--- config.mk ---
export PLATFORM = asap7
export DESIGN_NAME = pc_unit_flat
export DESIGN_NICKNAME = d
export VERILOG_FILES = /design/src/rtl/pc_unit_if.sv /design/src/rtl/pc_unit.sv /design/src/flat_wrapper.sv
export SDC_FILE = /design/constraint.sdc
export NUM_CORES = 1
export LEC_CHECK = 0
export ABC_AREA = 1
export BUFFER_PORTS_ARGS = -buffer_cell BUFx4_ASAP7_75t_R
export CAP_MARGIN = 20
export CORE_ASPECT_RATIO = 1.4
export CORE_UTILIZATION = 65
export CORNER = BC
export DETAILED_ROUTE_END_ITERATION = 10
export MAX_ROUTING_LAYER = M5
export PLACE_DENSITY = 0.86
export SYNTH_ARGS = -nofsm -noshare
export SYNTH_HDL_FRONTEND = slang
export SYNTH_SLANG_ARGS = --single-unit
--- constraint.sdc ---
# times in ps, capacitances in fF
create_clock -name clock -period 623 [get_ports clock]
set_clock_uncertainty 20 [all_clocks]
set_input_delay 31.15 -clock clock [delete_from_list [all_inputs] [get_ports clock]]
set_output_delay 31.15 -clock clock [all_outputs]
set_load 0.5 [all_outputs]
--- src/rtl/pc_unit_if.sv ---
// rtl/pc_unit_if.sv - control/fetch bundle for the program-counter unit
// Carries lastFrom/redirectCount only when PC_TRACE_EN is defined.
interface pc_unit_if #(
  parameter int WIDTH       = 16,
  parameter int STACK_DEPTH = 8
);
  logic [2:0]                     pcSrc;
  logic [WIDTH-1:0]               immAddr;
  logic [WIDTH-1:0]               ra;
  logic [WIDTH-1:0]               mary;
  logic                           comp;
  logic                           pcWrite;
  logic                           stall;
  logic                           call;
  logic                           ret;
  logic                           trapAck;
  logic [WIDTH-1:0]               pcOut;
  logic [$clog2(STACK_DEPTH):0]   stackDepth;
  logic                           trap;
  logic [1:0]                     trapCause;
`ifdef PC_TRACE_EN
  logic [WIDTH-1:0]               lastFrom;
  logic [15:0]                    redirectCount;
`endif

  modport master (
    output pcSrc, immAddr, ra, mary, comp, pcWrite, stall, call, ret, trapAck,
`ifdef PC_TRACE_EN
    input  lastFrom, redirectCount,
`endif
    input  pcOut, stackDepth, trap, trapCause
  );

  modport slave (
    input  pcSrc, immAddr, ra, mary, comp, pcWrite, stall, call, ret, trapAck,
`ifdef PC_TRACE_EN
    output lastFrom, redirectCount,
`endif
    output pcOut, stackDepth, trap, trapCause
  );
endinterface

--- src/rtl/pc_unit.sv ---
// rtl/pc_unit.sv - program counter with return-address stack and overflow/underflow trap
// Optional redirect trace (lastFrom, redirectCount) enabled by PC_TRACE_EN.
module pc_unit #(
  parameter int               WIDTH        = 16,
  parameter int               STACK_DEPTH  = 8,
  parameter int               SHIFT        = 4,
  parameter logic [WIDTH-1:0] RESET_VECTOR = '0,
  parameter logic [15:0]      TRAP_VECTOR  = 16'hFFF0
) (
  input  logic clock,
  input  logic reset,
  pc_unit_if.slave bus
);
  localparam int PW = $clog2(STACK_DEPTH);
  localparam int DW = PW + 1;
  localparam logic [DW-1:0]    FULL = DW'(STACK_DEPTH);
  localparam logic [WIDTH-1:0] TVEC = WIDTH'(TRAP_VECTOR);

  typedef enum logic {RUN, TRAP} state_t;

  state_t           state;
  logic [WIDTH-1:0] pc;
  logic [DW-1:0]    depth;
  logic [WIDTH-1:0] stack [STACK_DEPTH];
  logic             trap_q;
  logic [1:0]       cause_q;

  logic [WIDTH-1:0] inc, target, next_pc;
  logic [PW-1:0]    top_idx, push_idx;
  logic             qw, ovf, unf;

  assign qw       = bus.pcWrite & ~bus.stall & (state == RUN);
  assign inc      = pc + 1'b1;
  assign top_idx  = PW'(depth - 1'b1);
  assign push_idx = depth[PW-1:0];
  assign ovf      = qw & bus.call & ~bus.ret & (depth == FULL);
  assign unf      = qw & bus.ret & (depth == '0);

  always_comb begin
    target = inc;
    case (bus.pcSrc)
      3'b000: target = inc;
      3'b001: target = pc + bus.immAddr;
      3'b010: target = bus.immAddr;
      3'b011: target = bus.ra;
      3'b100: target = bus.mary;
      3'b101: target = pc + (bus.mary << SHIFT);
      3'b110: target = bus.comp ? bus.immAddr : inc;
      3'b111: target = bus.comp ? (bus.immAddr << SHIFT) : inc;
      default: target = inc;
    endcase
  end

  // Trap entry wins over everything; a ret (alone or with call) takes the old top.
  always_comb begin
    next_pc = target;
    if (ovf || unf)
      next_pc = TVEC;
    else if (bus.ret)
      next_pc = stack[top_idx];
  end

  always_ff @(posedge clock or negedge reset) begin
    if (!reset) begin
      state   <= RUN;
      pc      <= RESET_VECTOR;
      depth   <= '0;
      trap_q  <= 1'b0;
      cause_q <= 2'b00;
      for (int i = 0; i < STACK_DEPTH; i++)
        stack[i] <= '0;
    end else begin
      case (state)
        RUN: begin
          if (ovf || unf) begin
            pc      <= TVEC;
            state   <= TRAP;
            trap_q  <= 1'b1;
            cause_q <= unf ? 2'b10 : 2'b01;
          end else if (qw) begin
            pc <= next_pc;
            if (bus.ret && bus.call)
              stack[top_idx] <= inc;
            else if (bus.ret)
              depth <= depth - 1'b1;
            else if (bus.call) begin
              stack[push_idx] <= inc;
              depth           <= depth + 1'b1;
            end
          end
        end
        TRAP: begin
          if (bus.trapAck) begin
            state   <= RUN;
            trap_q  <= 1'b0;
            cause_q <= 2'b00;
            depth   <= '0;
          end
        end
        default: state <= RUN;
      endcase
    end
  end

  assign bus.pcOut      = pc;
  assign bus.stackDepth = depth;
  assign bus.trap       = trap_q;
  assign bus.trapCause  = cause_q;

`ifdef PC_TRACE_EN
  logic [WIDTH-1:0] last_from;
  logic [15:0]      redirect_cnt;

  always_ff @(posedge clock or negedge reset) begin
    if (!reset) begin
      last_from    <= '0;
      redirect_cnt <= '0;
    end else if (qw && (next_pc != inc)) begin
      last_from <= pc;
      if (redirect_cnt != 16'hFFFF)
        redirect_cnt <= redirect_cnt + 1'b1;
    end
  end

  assign bus.lastFrom      = last_from;
  assign bus.redirectCount = redirect_cnt;
`endif
endmodule

--- src/flat_wrapper.sv ---
// flat-port wrapper written by rule: the top's interface ports become plain ports
module pc_unit_flat 
#(
  parameter int               WIDTH        = 16,
  parameter int               STACK_DEPTH  = 8,
  parameter int               SHIFT        = 4,
  parameter logic [WIDTH-1:0] RESET_VECTOR = '0,
  parameter logic [15:0]      TRAP_VECTOR  = 16'hFFF0
)
  (clock, reset, bus_pcSrc, bus_immAddr, bus_ra, bus_mary, bus_comp, bus_pcWrite, bus_stall, bus_call, bus_ret, bus_trapAck, bus_pcOut, bus_stackDepth, bus_trap, bus_trapCause);
  pc_unit_if #(.WIDTH(WIDTH), .STACK_DEPTH(STACK_DEPTH)) bus_i ();
  input  logic clock;
  input  logic reset;
  input wire logic [$bits(bus_i.pcSrc)-1:0] bus_pcSrc;
  input wire logic [$bits(bus_i.immAddr)-1:0] bus_immAddr;
  input wire logic [$bits(bus_i.ra)-1:0] bus_ra;
  input wire logic [$bits(bus_i.mary)-1:0] bus_mary;
  input wire logic [$bits(bus_i.comp)-1:0] bus_comp;
  input wire logic [$bits(bus_i.pcWrite)-1:0] bus_pcWrite;
  input wire logic [$bits(bus_i.stall)-1:0] bus_stall;
  input wire logic [$bits(bus_i.call)-1:0] bus_call;
  input wire logic [$bits(bus_i.ret)-1:0] bus_ret;
  input wire logic [$bits(bus_i.trapAck)-1:0] bus_trapAck;
  output wire logic [$bits(bus_i.pcOut)-1:0] bus_pcOut;
  output wire logic [$bits(bus_i.stackDepth)-1:0] bus_stackDepth;
  output wire logic [$bits(bus_i.trap)-1:0] bus_trap;
  output wire logic [$bits(bus_i.trapCause)-1:0] bus_trapCause;
  assign bus_i.pcSrc = bus_pcSrc;
  assign bus_i.immAddr = bus_immAddr;
  assign bus_i.ra = bus_ra;
  assign bus_i.mary = bus_mary;
  assign bus_i.comp = bus_comp;
  assign bus_i.pcWrite = bus_pcWrite;
  assign bus_i.stall = bus_stall;
  assign bus_i.call = bus_call;
  assign bus_i.ret = bus_ret;
  assign bus_i.trapAck = bus_trapAck;
  assign bus_pcOut = bus_i.pcOut;
  assign bus_stackDepth = bus_i.stackDepth;
  assign bus_trap = bus_i.trap;
  assign bus_trapCause = bus_i.trapCause;
  pc_unit #(.WIDTH(WIDTH), .STACK_DEPTH(STACK_DEPTH), .SHIFT(SHIFT), .RESET_VECTOR(RESET_VECTOR), .TRAP_VECTOR(TRAP_VECTOR)) u_core (.clock(clock), .reset(reset), .bus(bus_i));
endmodule
==> results.yml, run 1 <==
run_status:
  status: "complete, but fails checks"
  violations: "hold timing"
worst_setup_path:
  reg2reg_slack_ps: 189
  startpoint: "u_core.bus.stackDepth[1]"
  worst-r2r-cell-count: 9
  critPathTopFamily: "simple AND/OR/NAND/NOR gates"
  critPathArrivalTime_ps: 471
  slowest_delay_ps: 98
  path_cells: "NAND2x2 > INVx3 > NAND2x2 > OR5x1 > NAND2x2 > INVx4 > AND3x1 > NOR2x1 > AO21x1"
  r2r-end: "u_core.stack[116]"
  crit_fanout: 34
  start_kind: "flop"
  critPathCaptureType: "flop"
  worst_path_max_delay_cell: "AND3x1"
  critPathKind: "flop to flop"
  rr_startpoint: "u_core.bus.stackDepth[1]"
  cp_common_cell: "NAND2x2"
  required_ps: 659
  cp_num_buf_inv: 2
timing:
  slew_headroom_pct: 21.7
  setup_viol: 0
  rsz0062_at_grt: "false"
  drv_slew: 0
  timing.final.crit_share_pct: 69.7
  max_freq_mhz: 2300
  period_minus_slack_ps: 434
  worst_pin_slew_ps: 251
  holdWs_ps: -7.79
  hold_viol: 5
  fin_tns_setup_ps: 0
clock_tree:
  cts_tree: "done"
  clockRootBuffer: "BUFx4"
  clk_pin_slew_worst_paths_ps: 13
  cts.path.max_buffers: 2
  clkLatencyLatePin_ps: 64
  h-tree-depth: 4
  cts_made_buffers: 17
  postCtsSetupRepairBufs: 0
  cts.sinks: 152
yosys:
  synthXorXnorAreaFrac_pct: 4.20
  synth_top_area_share_pct: 34.3
  synth_compound_area_share_pct: 28.3
  seq_area_frac_synth_pct: 34.3
  synth-seq-cells: 152
  yosysWarnings: 1
  synth_area_um2: 168
  synthTopCellsByArea: "DFFASRHQNx1 34%, NOR2x1 11%, AO21x1 8.5%, NAND2x1 5.8%, OAI21x1 4.9%"
  ys_types: 37
  synth_comb_area_leader: "compound AO/OA/AOI/OAI gates"
  netlist_instances: 1328
  synth_top_area_cell: "DFFASRHQNx1"
  yosys.area_share.simple_pct: 24.9
  syn_avg_cell_area_um2: 0.127
  synth_adder_area_share_pct: 0.555
route:
  ant_nets: 0
  dr.pass1.iters: 4
  wl_per_cell_um: 2.25
  drtIter0Drc: 320
  drc: 0
  wl_m4_um: 370
  routed_wl_um: 3770
  wl_m2_um: 1120
  vias_per_cell: 7.42
  dr_wl_m3_um: 2170
  vias: 12400
power_and_ir_drop:
  peakVddDrop_v: 0.00395
  power_frac_comb_pct: 55.3
  power_leakage_nw: 96.3
  share_clk_of_total_power_pct: 13.1
  power_w: 0.00269
  cellInternalPower_w: 0.00152
  p_per_area_mw_per_mm2: 14300
  power_frac_seq_pct: 31.6
  p_switching_w: 0.00116
  switching_share_pct: 43.3
placement:
  gp_congestion: 0.772
  portBuffers: 81
  place_inst: 1625
  dp_hpwl_um: 2870
global_route:
  grt_pass1_wl_um: 5940
  grt_pass1_vias: 11600
  grt.overflow.total: 0
  grt_usage_pct: 18.5
  grt_max_degree: 84
worst_hold_path:
  worstHoldPathType: "input pin to asynchronous set/reset pin"
die:
  ioPinCount: 82
  start_util_pct: 65.7
  row_count: 70
  chipHeight_um: 21.0
  fp.dieArea_um2: 328
  coreArea_um2: 256
  die-width_um: 15.6
layout:
  area_delta_synth_final_pct: 11.8
  drive_above_1_share_pct: 19.4
  final_nets: 1581
  final_cell_mix: "221 x NOR2x1, 164 x AO21x1, 152 x DFFASRHQNx1, 152 x TIEHIx1, 151 x INVx1"
  final_common_cell: "NOR2x1"
  n_antenna_cell: 0
  final_cells: 1673
  utilization_pct: 73.4
  nFillCells: 1379
job:
  drv_cap: 0
[final cells by class]
type                       count  area [µm²]  share of cell area, %
multi-input combinational    942        97.5                   51.9
sequential                   152        57.6                   30.7
timing repair buffer          99        9.61                   5.11
inverter                     156        6.94                   3.69
tie                          152        6.65                   3.54
clock buffer                  21        4.13                   2.20
tap                          140        4.08                   2.17
clock inverter                11        1.46                  0.776
[metal layers]
metal / up-vias / part of all wire [%] / global-route usage, %
M5: 0 / 2.8 / 3.50
M7: - / 0 / -
M2: 6899 / 30 / 28.3
M3: 816 / 58 / 34.5
M6: 0 / 0 / -
M4: 85 / 9.8 / 2.05
M1: 4619 / - / -
[synth_stat cells]
cell,number
NOR2x2,4
NOR3x1,8
AO32x1,3
INVx1,151
OA21x2,52
NOR2x1,221
BUFx3,8
AO221x1,14
BUFx2,63
MAJx2,4
AO21x1,164
OR2x2,7
OA211x2,5
OR5x1,6
AOI221x1,1
BUFx4f,2
OR4x1,10
XOR2x2,32
INVx2,3
NAND3x1,11
OAI22x1,38
AOI22x1,9
BUFx6f,4
FAx1,2
NAND2x1,112
AND2x2,41
NAND2x2,4
AOI21x1,69
INVx3,1
TIEHIx1,1
OA22x2,1
DFFASRHQNx1,152
INVx4,1
OAI21x1,71
AO22x1,11
XNOR2x2,12
AND3x1,30
[worst max path at each step]
stage	cells past startpoint	slack (ps)	end
2_1_floorplan	14	335	u_core.bus.pcOut[14]
3_5_place_dp	9	206	u_core.stack[51]
4_1_cts	9	199	u_core.stack[116]
6_report	9	189	u_core.stack[116]
3_3_place_gp	9	213	u_core.stack[117]
5_1_grt	9	178	u_core.stack[49]
[stage by stage]
stage / setup WS [ps] / area [µm²] / hold WS (ps)
floorplan: 335 / 175 / -5.75
global placement: 213 / 181 / 21.1
detailed placement: 206 / 181 / 20.9
CTS: 199 / 188 / 0.0407
global route: 178 / 188 / 0.515
finish: 189 / 188 / -7.79
[state kept, by name, indices dropped and copies added, names as in the netlist]
signal,count
u_core.bus.pcOut,16
u_core.bus.stackDepth,4
u_core.bus.trap,1
u_core.bus.trapCause,2
u_core.stack,128
u_core.state,1
[power by group through the flow]
| stage | Combinational [W] | Clock (W) | Sequential (W) |
|---|---|---|---|
| after floorplan | 0.00134 | 0 | 0.000780 |
| after global placement | 0.00145 | 0 | 0.000852 |
| after detailed placement | 0.00147 | 0 | 0.000853 |
| after CTS | 0.00148 | 0.000352 | 0.000847 |
| after global routing | 0.00154 | 0.000364 | 0.000861 |
| final | 0.00149 | 0.000351 | 0.000850 |
[worst reg2reg max path: stages, from the launching register on]
cell and delay, ps:
DFFASRHQNx1 66, NAND2x2 80, INVx3 27, NAND2x2 19, OR5x1 28, NAND2x2 16, INVx4 13, AND3x1 99
NOR2x1 40, AO21x1 20
[logic make-up (layout without fill, tap and decap cells)]
family	Yosys count	after routing
other	1	152
XOR/XNOR	44	44
AO/OA/AOI/OAI	438	438
adder cells (fa/ha/maj)	6	6
AND/OR/NAND/NOR	454	454
buffers and inverters	233	287
flip-flops	152	152
[timing repair]
action,CTS,global route
hold buffers,15,1
gates resized for setup,0,0
hold endpoints to repair,96,1
Note: power is estimated with default switching activity, not from simulation.
==> run 2: changes to the inputs <==
--- a/config.mk
+++ b/config.mk
@@ -5,15 +5,15 @@
 export SDC_FILE = /design/constraint.sdc
 export NUM_CORES = 1
 export LEC_CHECK = 0
-export ABC_AREA = 1
+export ABC_AREA = 0
 export BUFFER_PORTS_ARGS = -buffer_cell BUFx4_ASAP7_75t_R
 export CAP_MARGIN = 20
 export CORE_ASPECT_RATIO = 1.4
-export CORE_UTILIZATION = 65
+export CORE_UTILIZATION = 62
 export CORNER = BC
 export DETAILED_ROUTE_END_ITERATION = 10
 export MAX_ROUTING_LAYER = M5
-export PLACE_DENSITY = 0.86
+export PLACE_DENSITY = 0.83
 export SYNTH_ARGS = -nofsm -noshare
 export SYNTH_HDL_FRONTEND = slang
 export SYNTH_SLANG_ARGS = --single-unit
==> constraint.sdc (replaced) <==
# times in ps, capacitances in fF
create_clock -name clock -period 400 [get_ports clock]
set_clock_uncertainty 20 [all_clocks]
set_input_delay 20 -clock clock [delete_from_list [all_inputs] [get_ports clock]]
set_output_delay 20 -clock clock [all_outputs]
set_load 0.5 [all_outputs]
==> results.yml, run 2 <==
route:
  dr.pass1.iters: 4
  vias_per_cell: 7.88
  drtIter0Drc: 378
  vias: 12300
  drc: 0
  wl_per_cell_um: 2.47
  ant_nets: 0
  routed_wl_um: 3870
yosys:
  ys_types: 37
  synth.most_common_cell: "DFFASRHQNx1"
  yosysWarnings: 1
  synth_area_um2: 156
  syn_avg_cell_area_um2: 0.132
  synth_top_area_cell: "DFFASRHQNx1"
  seq_area_frac_synth_pct: 36.9
  yosys-top-cells-count: "152 x DFFASRHQNx1, 145 x AO21x1, 120 x NAND2x1, 114 x INVx1, 97 x OA21x2"
  synth-seq-cells: 152
  synthTopCellsByArea: "DFFASRHQNx1 37%, AO21x1 8.1%, NAND2x1 6.7%, OA21x2 6.3%, OA211x2 5.7%"
  netlist_instances: 1184
  synth_top_area_share_pct: 36.9
  ys.flop_type: "DFFASRHQNx1"
  async_flop_share_pct: 100
worst_setup_path:
  crit_fanout: 10
  required_ps: 432
  critPathKind: "flop to flop"
  critPathArrivalTime_ps: 385
  critPathCaptureType: "flop"
  start_kind: "flop"
die:
  row_count: 69
  start_util_pct: 62.8
  ioPinCount: 82
  fp.dieArea_um2: 320
  die-width_um: 15.4
  coreArea_um2: 248
  chipHeight_um: 20.8
layout:
  final_cell_mix: "152 x DFFASRHQNx1, 152 x TIEHIx1, 145 x AO21x1"
  final_area_um2: 179
  n_antenna_cell: 0
  multi_input_comb_area_um2: 87.7
  utilization_pct: 72.2
  largest_register_ffs: 128
  drive_above_1_share_pct: 36.7
  final_cells: 1564
  regMostFlops: "u_core.stack"
  nFillCells: 1348
  seq_area_um2: 57.6
  final_nets: 1474
  area_delta_synth_final_pct: 15.0
clock_tree:
  clk_pin_slew_worst_paths_ps: 13
  cts_tree: "done"
  cts.sinks: 152
  cts_resized: 0
  postCtsSetupRepairBufs: 0
  cts.path.max_buffers: 2
  clockRootBuffer: "BUFx4"
  h-tree-depth: 4
  clkLatencyLatePin_ps: 63
  cts_made_buffers: 17
timing:
  slew_headroom_pct: 29.2
  hold_viol: 0
  worst_pin_slew_ps: 227
  drv_slew: 0
  setup_viol: 0
  max_freq_mhz: 2830
  fin_tns_setup_ps: 0
  rsz0062_at_grt: "false"
  period_minus_slack_ps: 353
  timing.final.crit_share_pct: 88.2
job:
  drv_cap: 0
global_route:
  grt-busiest-layer: "M3"
  grt_max_degree: 70
  grt.overflow.total: 0
  grt_use_m4_pct: 2.39
  grt_pass1_vias: 11300
  grtUsagem2_pct: 31.0
  grt_usage_pct: 19.1
  m3_usage_pct: 34.1
  grt_pass1_wl_um: 5960
power_and_ir_drop:
  power_frac_comb_pct: 53.3
  power_w: 0.00350
  peakVddDrop_v: 0.00785
  share_clk_of_total_power_pct: 16.4
  switching_share_pct: 35.8
  power_frac_seq_pct: 30.3
  p_per_area_mw_per_mm2: 19500
  p_switching_w: 0.00126
  cellInternalPower_w: 0.00225
  power_leakage_nw: 103
placement:
  gp_congestion: 0.620
  dpl_cell_area_um2: 172
  portBuffers: 81
  place_inst: 1499
  dp_hpwl_um: 2710
run_status:
  status: "finished clean"
worst_hold_path:
  worstHoldPathType: "input pin to flop"
-- run 2: area by class of cell --
cell class,instances,share of cell area (%)
inverters,115,2.81
clock inverters,4,0.187
clock buffers,28,2.85
flip-flops and latches,152,32.1
multi-input cells,840,48.9
tie cells,152,3.71
repair buffers,135,7.17
well taps,138,2.24
-- run 2: metal layers --
| metal | share of wire [%] | routed length (µm) |
|---|---|---|
| M7 | 0 | 0 |
| M6 | 0 | 0 |
| M5 | 2.7 | 103 |
| M4 | 11 | 416 |
| M3 | 56 | 2150 |
| M2 | 31 | 1200 |
-- run 2: worst paths after layout --
kind | from | cells past startpoint | slack [ps] | to
min | bus_ra[7] | 5 | 5 | u_core.bus.pcOut[7]
max in group asynchronous | reset | 6 | 261 | u_core.bus.pcOut[5]
max reg2reg | u_core.bus.pcOut[0] | 12 | 47 | u_core.bus.pcOut[10]
min reg2reg | u_core.stack[108] | 2 | 28 | u_core.stack[108]
max | u_core.bus.pcOut[0] | 12 | 47 | u_core.bus.pcOut[10]
min in group asynchronous | reset | 6 | 6 | u_core.stack[95]
-- run 2: cell families after synthesis --
family,count (synthesis),synth area share (%)
DFF,152,36.9
other,1,0.0280
adders and majority gates,19,1.69
xor gates and xnor gates,61,6.27
buffers and inverters,191,6.79
and+or+nand+nor,354,20.2
AOI/OAI and AO/OA,406,28.1
-- run 2: what timing repair did --
action | 4_1_cts | 5_1_grt
hold endpoints to repair | 125 | 0
endpoints found under the setup margin | 0 | 0
hold buffers | 33 | 0
-- run 2: power by group through the flow --
stage | Sequential, W | Combinational [W] | Clock [W]
after floorplan | 0.00101 | 0.00162 | 0
after global placement | 0.00107 | 0.00181 | 0
after detailed placement | 0.00107 | 0.00183 | 0
after CTS | 0.00106 | 0.00185 | 0.000573
after global routing | 0.00107 | 0.00192 | 0.000589
final | 0.00106 | 0.00187 | 0.000573
-- run 2: stage by stage --
stage / hold slack, ps / setup WS (ps)
3_5_place_dp: 15.4 / 70.4
3_3_place_gp: 15.2 / 71.8
4_1_cts: 0.413 / 47.6
2_1_floorplan: -16.9 / 67.1
6_report: 4.55 / 47.2
5_1_grt: 1.08 / 40.7
-- run 2: critical path, cell delays in order (launching register included) --
cell         delay [ps]
DFFASRHQNx1          45
BUFx3                24
OR5x1                46
OR3x1                36
XNOR2x2              34
AND2x2               21
AO21x1               16
AO222x2              29
AO221x1              22
BUFx2                15
AOI21x1               8
BUFx2                14
AOI221x1             10
==> run 3: changes to the inputs <==
--- a/config.mk
+++ b/config.mk
@@ -14,6 +14,7 @@
 export DETAILED_ROUTE_END_ITERATION = 10
 export MAX_ROUTING_LAYER = M5
 export PLACE_DENSITY = 0.83
+export RECOVER_POWER = 25
 export SYNTH_ARGS = -nofsm -noshare
 export SYNTH_HDL_FRONTEND = slang
 export SYNTH_SLANG_ARGS = --single-unit
==> results.yml, run 3 (synthesis results as in run 2) <==
timing:
  slew_headroom_pct: 29.2
  setup_viol: 0
  fin_tns_setup_ps: 0
  hold_viol: 0
  period_minus_slack_ps: 353
  rsz0062_at_grt: "false"
  max_freq_mhz: 2830
  drv_slew: 0
  worst_pin_slew_ps: 227
  timing.final.crit_share_pct: 88.2
route:
  wl_m2_um: 1200
  drc: 0
  drtIter0Drc: 380
  wl_m4_um: 412
  routed_wl_um: 3860
  vias_per_cell: 7.86
  ant_nets: 0
  dr_wl_m3_um: 2150
  dr.pass1.iters: 4
  wl_per_cell_um: 2.47
  vias: 12300
layout:
  final_nets: 1474
  area_delta_synth_final_pct: 14.9
  regMostFlops: "u_core.stack"
  final_cell_mix: "152 x DFFASRHQNx1, 152 x TIEHIx1, 145 x AO21x1"
  n_antenna_cell: 0
  final_cells: 1564
  nFillCells: 1347
  drive_above_1_share_pct: 36.7
  largest_register_ffs: 128
worst_hold_path:
  worstHoldPathType: "input pin to flop"
  whs_path_depth: 5
  hold_start: "bus_ra[7]"
clock_tree:
  cts.path.max_buffers: 2
  h-tree-depth: 4
  cts_tree: "done"
  clkLatencyLatePin_ps: 63
  cts_made_buffers: 17
  clockRootBuffer: "BUFx4"
  clk_pin_slew_worst_paths_ps: 13
  cts.sinks: 152
power_and_ir_drop:
  p_per_area_mw_per_mm2: 19500
  switching_share_pct: 35.8
  power_leakage_nw: 103
  power_frac_comb_pct: 53.3
  p_switching_w: 0.00125
  peakVddDrop_v: 0.00784
  share_clk_of_total_power_pct: 16.4
  cellInternalPower_w: 0.00225
  power_frac_seq_pct: 30.4
die:
  ioPinCount: 82
  row_count: 69
  start_util_pct: 62.8
  chipHeight_um: 20.8
  fp.dieArea_um2: 320
  coreArea_um2: 248
  die-width_um: 15.4
worst_setup_path:
  critPathArrivalTime_ps: 385
  startpoint: "u_core.bus.pcOut[0]"
  required_ps: 432
  rr_startpoint: "u_core.bus.pcOut[0]"
  critPathKind: "flop to flop"
  worst_path_max_delay_cell: "OR5x1"
  cp_common_cell: "BUFx2"
  critPathCaptureType: "flop"
  start_kind: "flop"
  slowest_delay_ps: 46
  crit_fanout: 10
  path_cells: "BUFx3 > OR5x1 > OR3x1 > XNOR2x2 > AND2x2 > AO21x1 > AO222x2 > AO221x1 > BUFx2 > AOI21x1 > BUFx2 > AOI221x1"
  worst-r2r-cell-count: 12
placement:
  dp_hpwl_um: 2710
  portBuffers: 81
  gp_congestion: 0.620
  place_inst: 1499
job:
  drv_cap: 0
global_route:
  grt_pass1_wl_um: 5960
  grt_max_degree: 70
  grt.overflow.total: 0
  grt_pass1_vias: 11300
  grt_usage_pct: 19.1
run_status:
  status: "finished clean"
[run 3: changes by cell type in the layout (fill, tap and decap cells not counted)]
cell    change
BUFx6f      -1
BUFx2       +2
BUFx3       -1
[run 3: power by group through the flow]
stage	sequential, W	clock [W]	combinational [W]
6_report	0.00106	0.000573	0.00187
3_5_place_dp	0.00107	0	0.00183
2_1_floorplan	0.00101	0	0.00162
5_1_grt	0.00107	0.000589	0.00192
3_3_place_gp	0.00107	0	0.00181
4_1_cts	0.00106	0.000573	0.00185
[run 3: path summary, 6_finish.rpt]
path | end | slack [ps]
max in group asynchronous | u_core.bus.pcOut[5] | 262
min reg2reg | u_core.stack[108] | 28
min in group asynchronous | u_core.stack[107] | 13
min | u_core.bus.pcOut[7] | 5
max | u_core.bus.pcOut[10] | 47
max reg2reg | u_core.bus.pcOut[10] | 47
[run 3: metrics by stage]
step / total power (W) / hold slack [ps] / setup WS [ps] / utilization [%] / instance area, µm²
5_1_grt: 0.00359 / 1.08 / 40.7 / 72.1 / 179
6_report: 0.00350 / 4.59 / 47.2 / 72.1 / 179
3_3_place_gp: 0.00288 / 15.2 / 71.8 / 69.0 / 172
4_1_cts: 0.00348 / 0.413 / 47.6 / 72.2 / 179
2_1_floorplan: 0.00263 / -16.9 / 67.1 / - / 163
3_5_place_dp: 0.00290 / 15.4 / 70.4 / 69.0 / 172
[run 3: timing repair]
item,in CTS,in global routing
hold endpoints to repair,125,0
gates resized for setup,0,0
hold buffers,33,0
setup buffers,0,0
[run 3: routing by layer]
metal / up-vias / share of wire (%) / GRT usage, %
M3: 963 / 56 / 34.1
M5: 0 / 2.6 / 3.18
M7: - / 0 / -
M2: 6806 / 31 / 31.0
M1: 4427 / - / -
M6: 0 / 0 / -
M4: 94 / 11 / 2.39
[run 3: area by class of cell]
cell class / count / area, µm² / area share, %
sequential: 152 / 57.6 / 32.1
tie: 152 / 6.65 / 3.71
clock inverter: 4 / 0.335 / 0.187
timing repair buffer: 135 / 12.8 / 7.12
multi-input combinational: 840 / 87.7 / 48.9
clock buffer: 28 / 5.10 / 2.85
inverter: 115 / 5.04 / 2.81
tap: 138 / 4.02 / 2.24
[run 3: critical path, delay by kind of cell (launching register included)]
family                    cells  cell delay [ps]
buffers and inverters         3               52
AOI/OAI and AO/OA             5               85
and+or+nand+nor               3              103
xor gates and xnor gates      1               34
DFF                           1               45
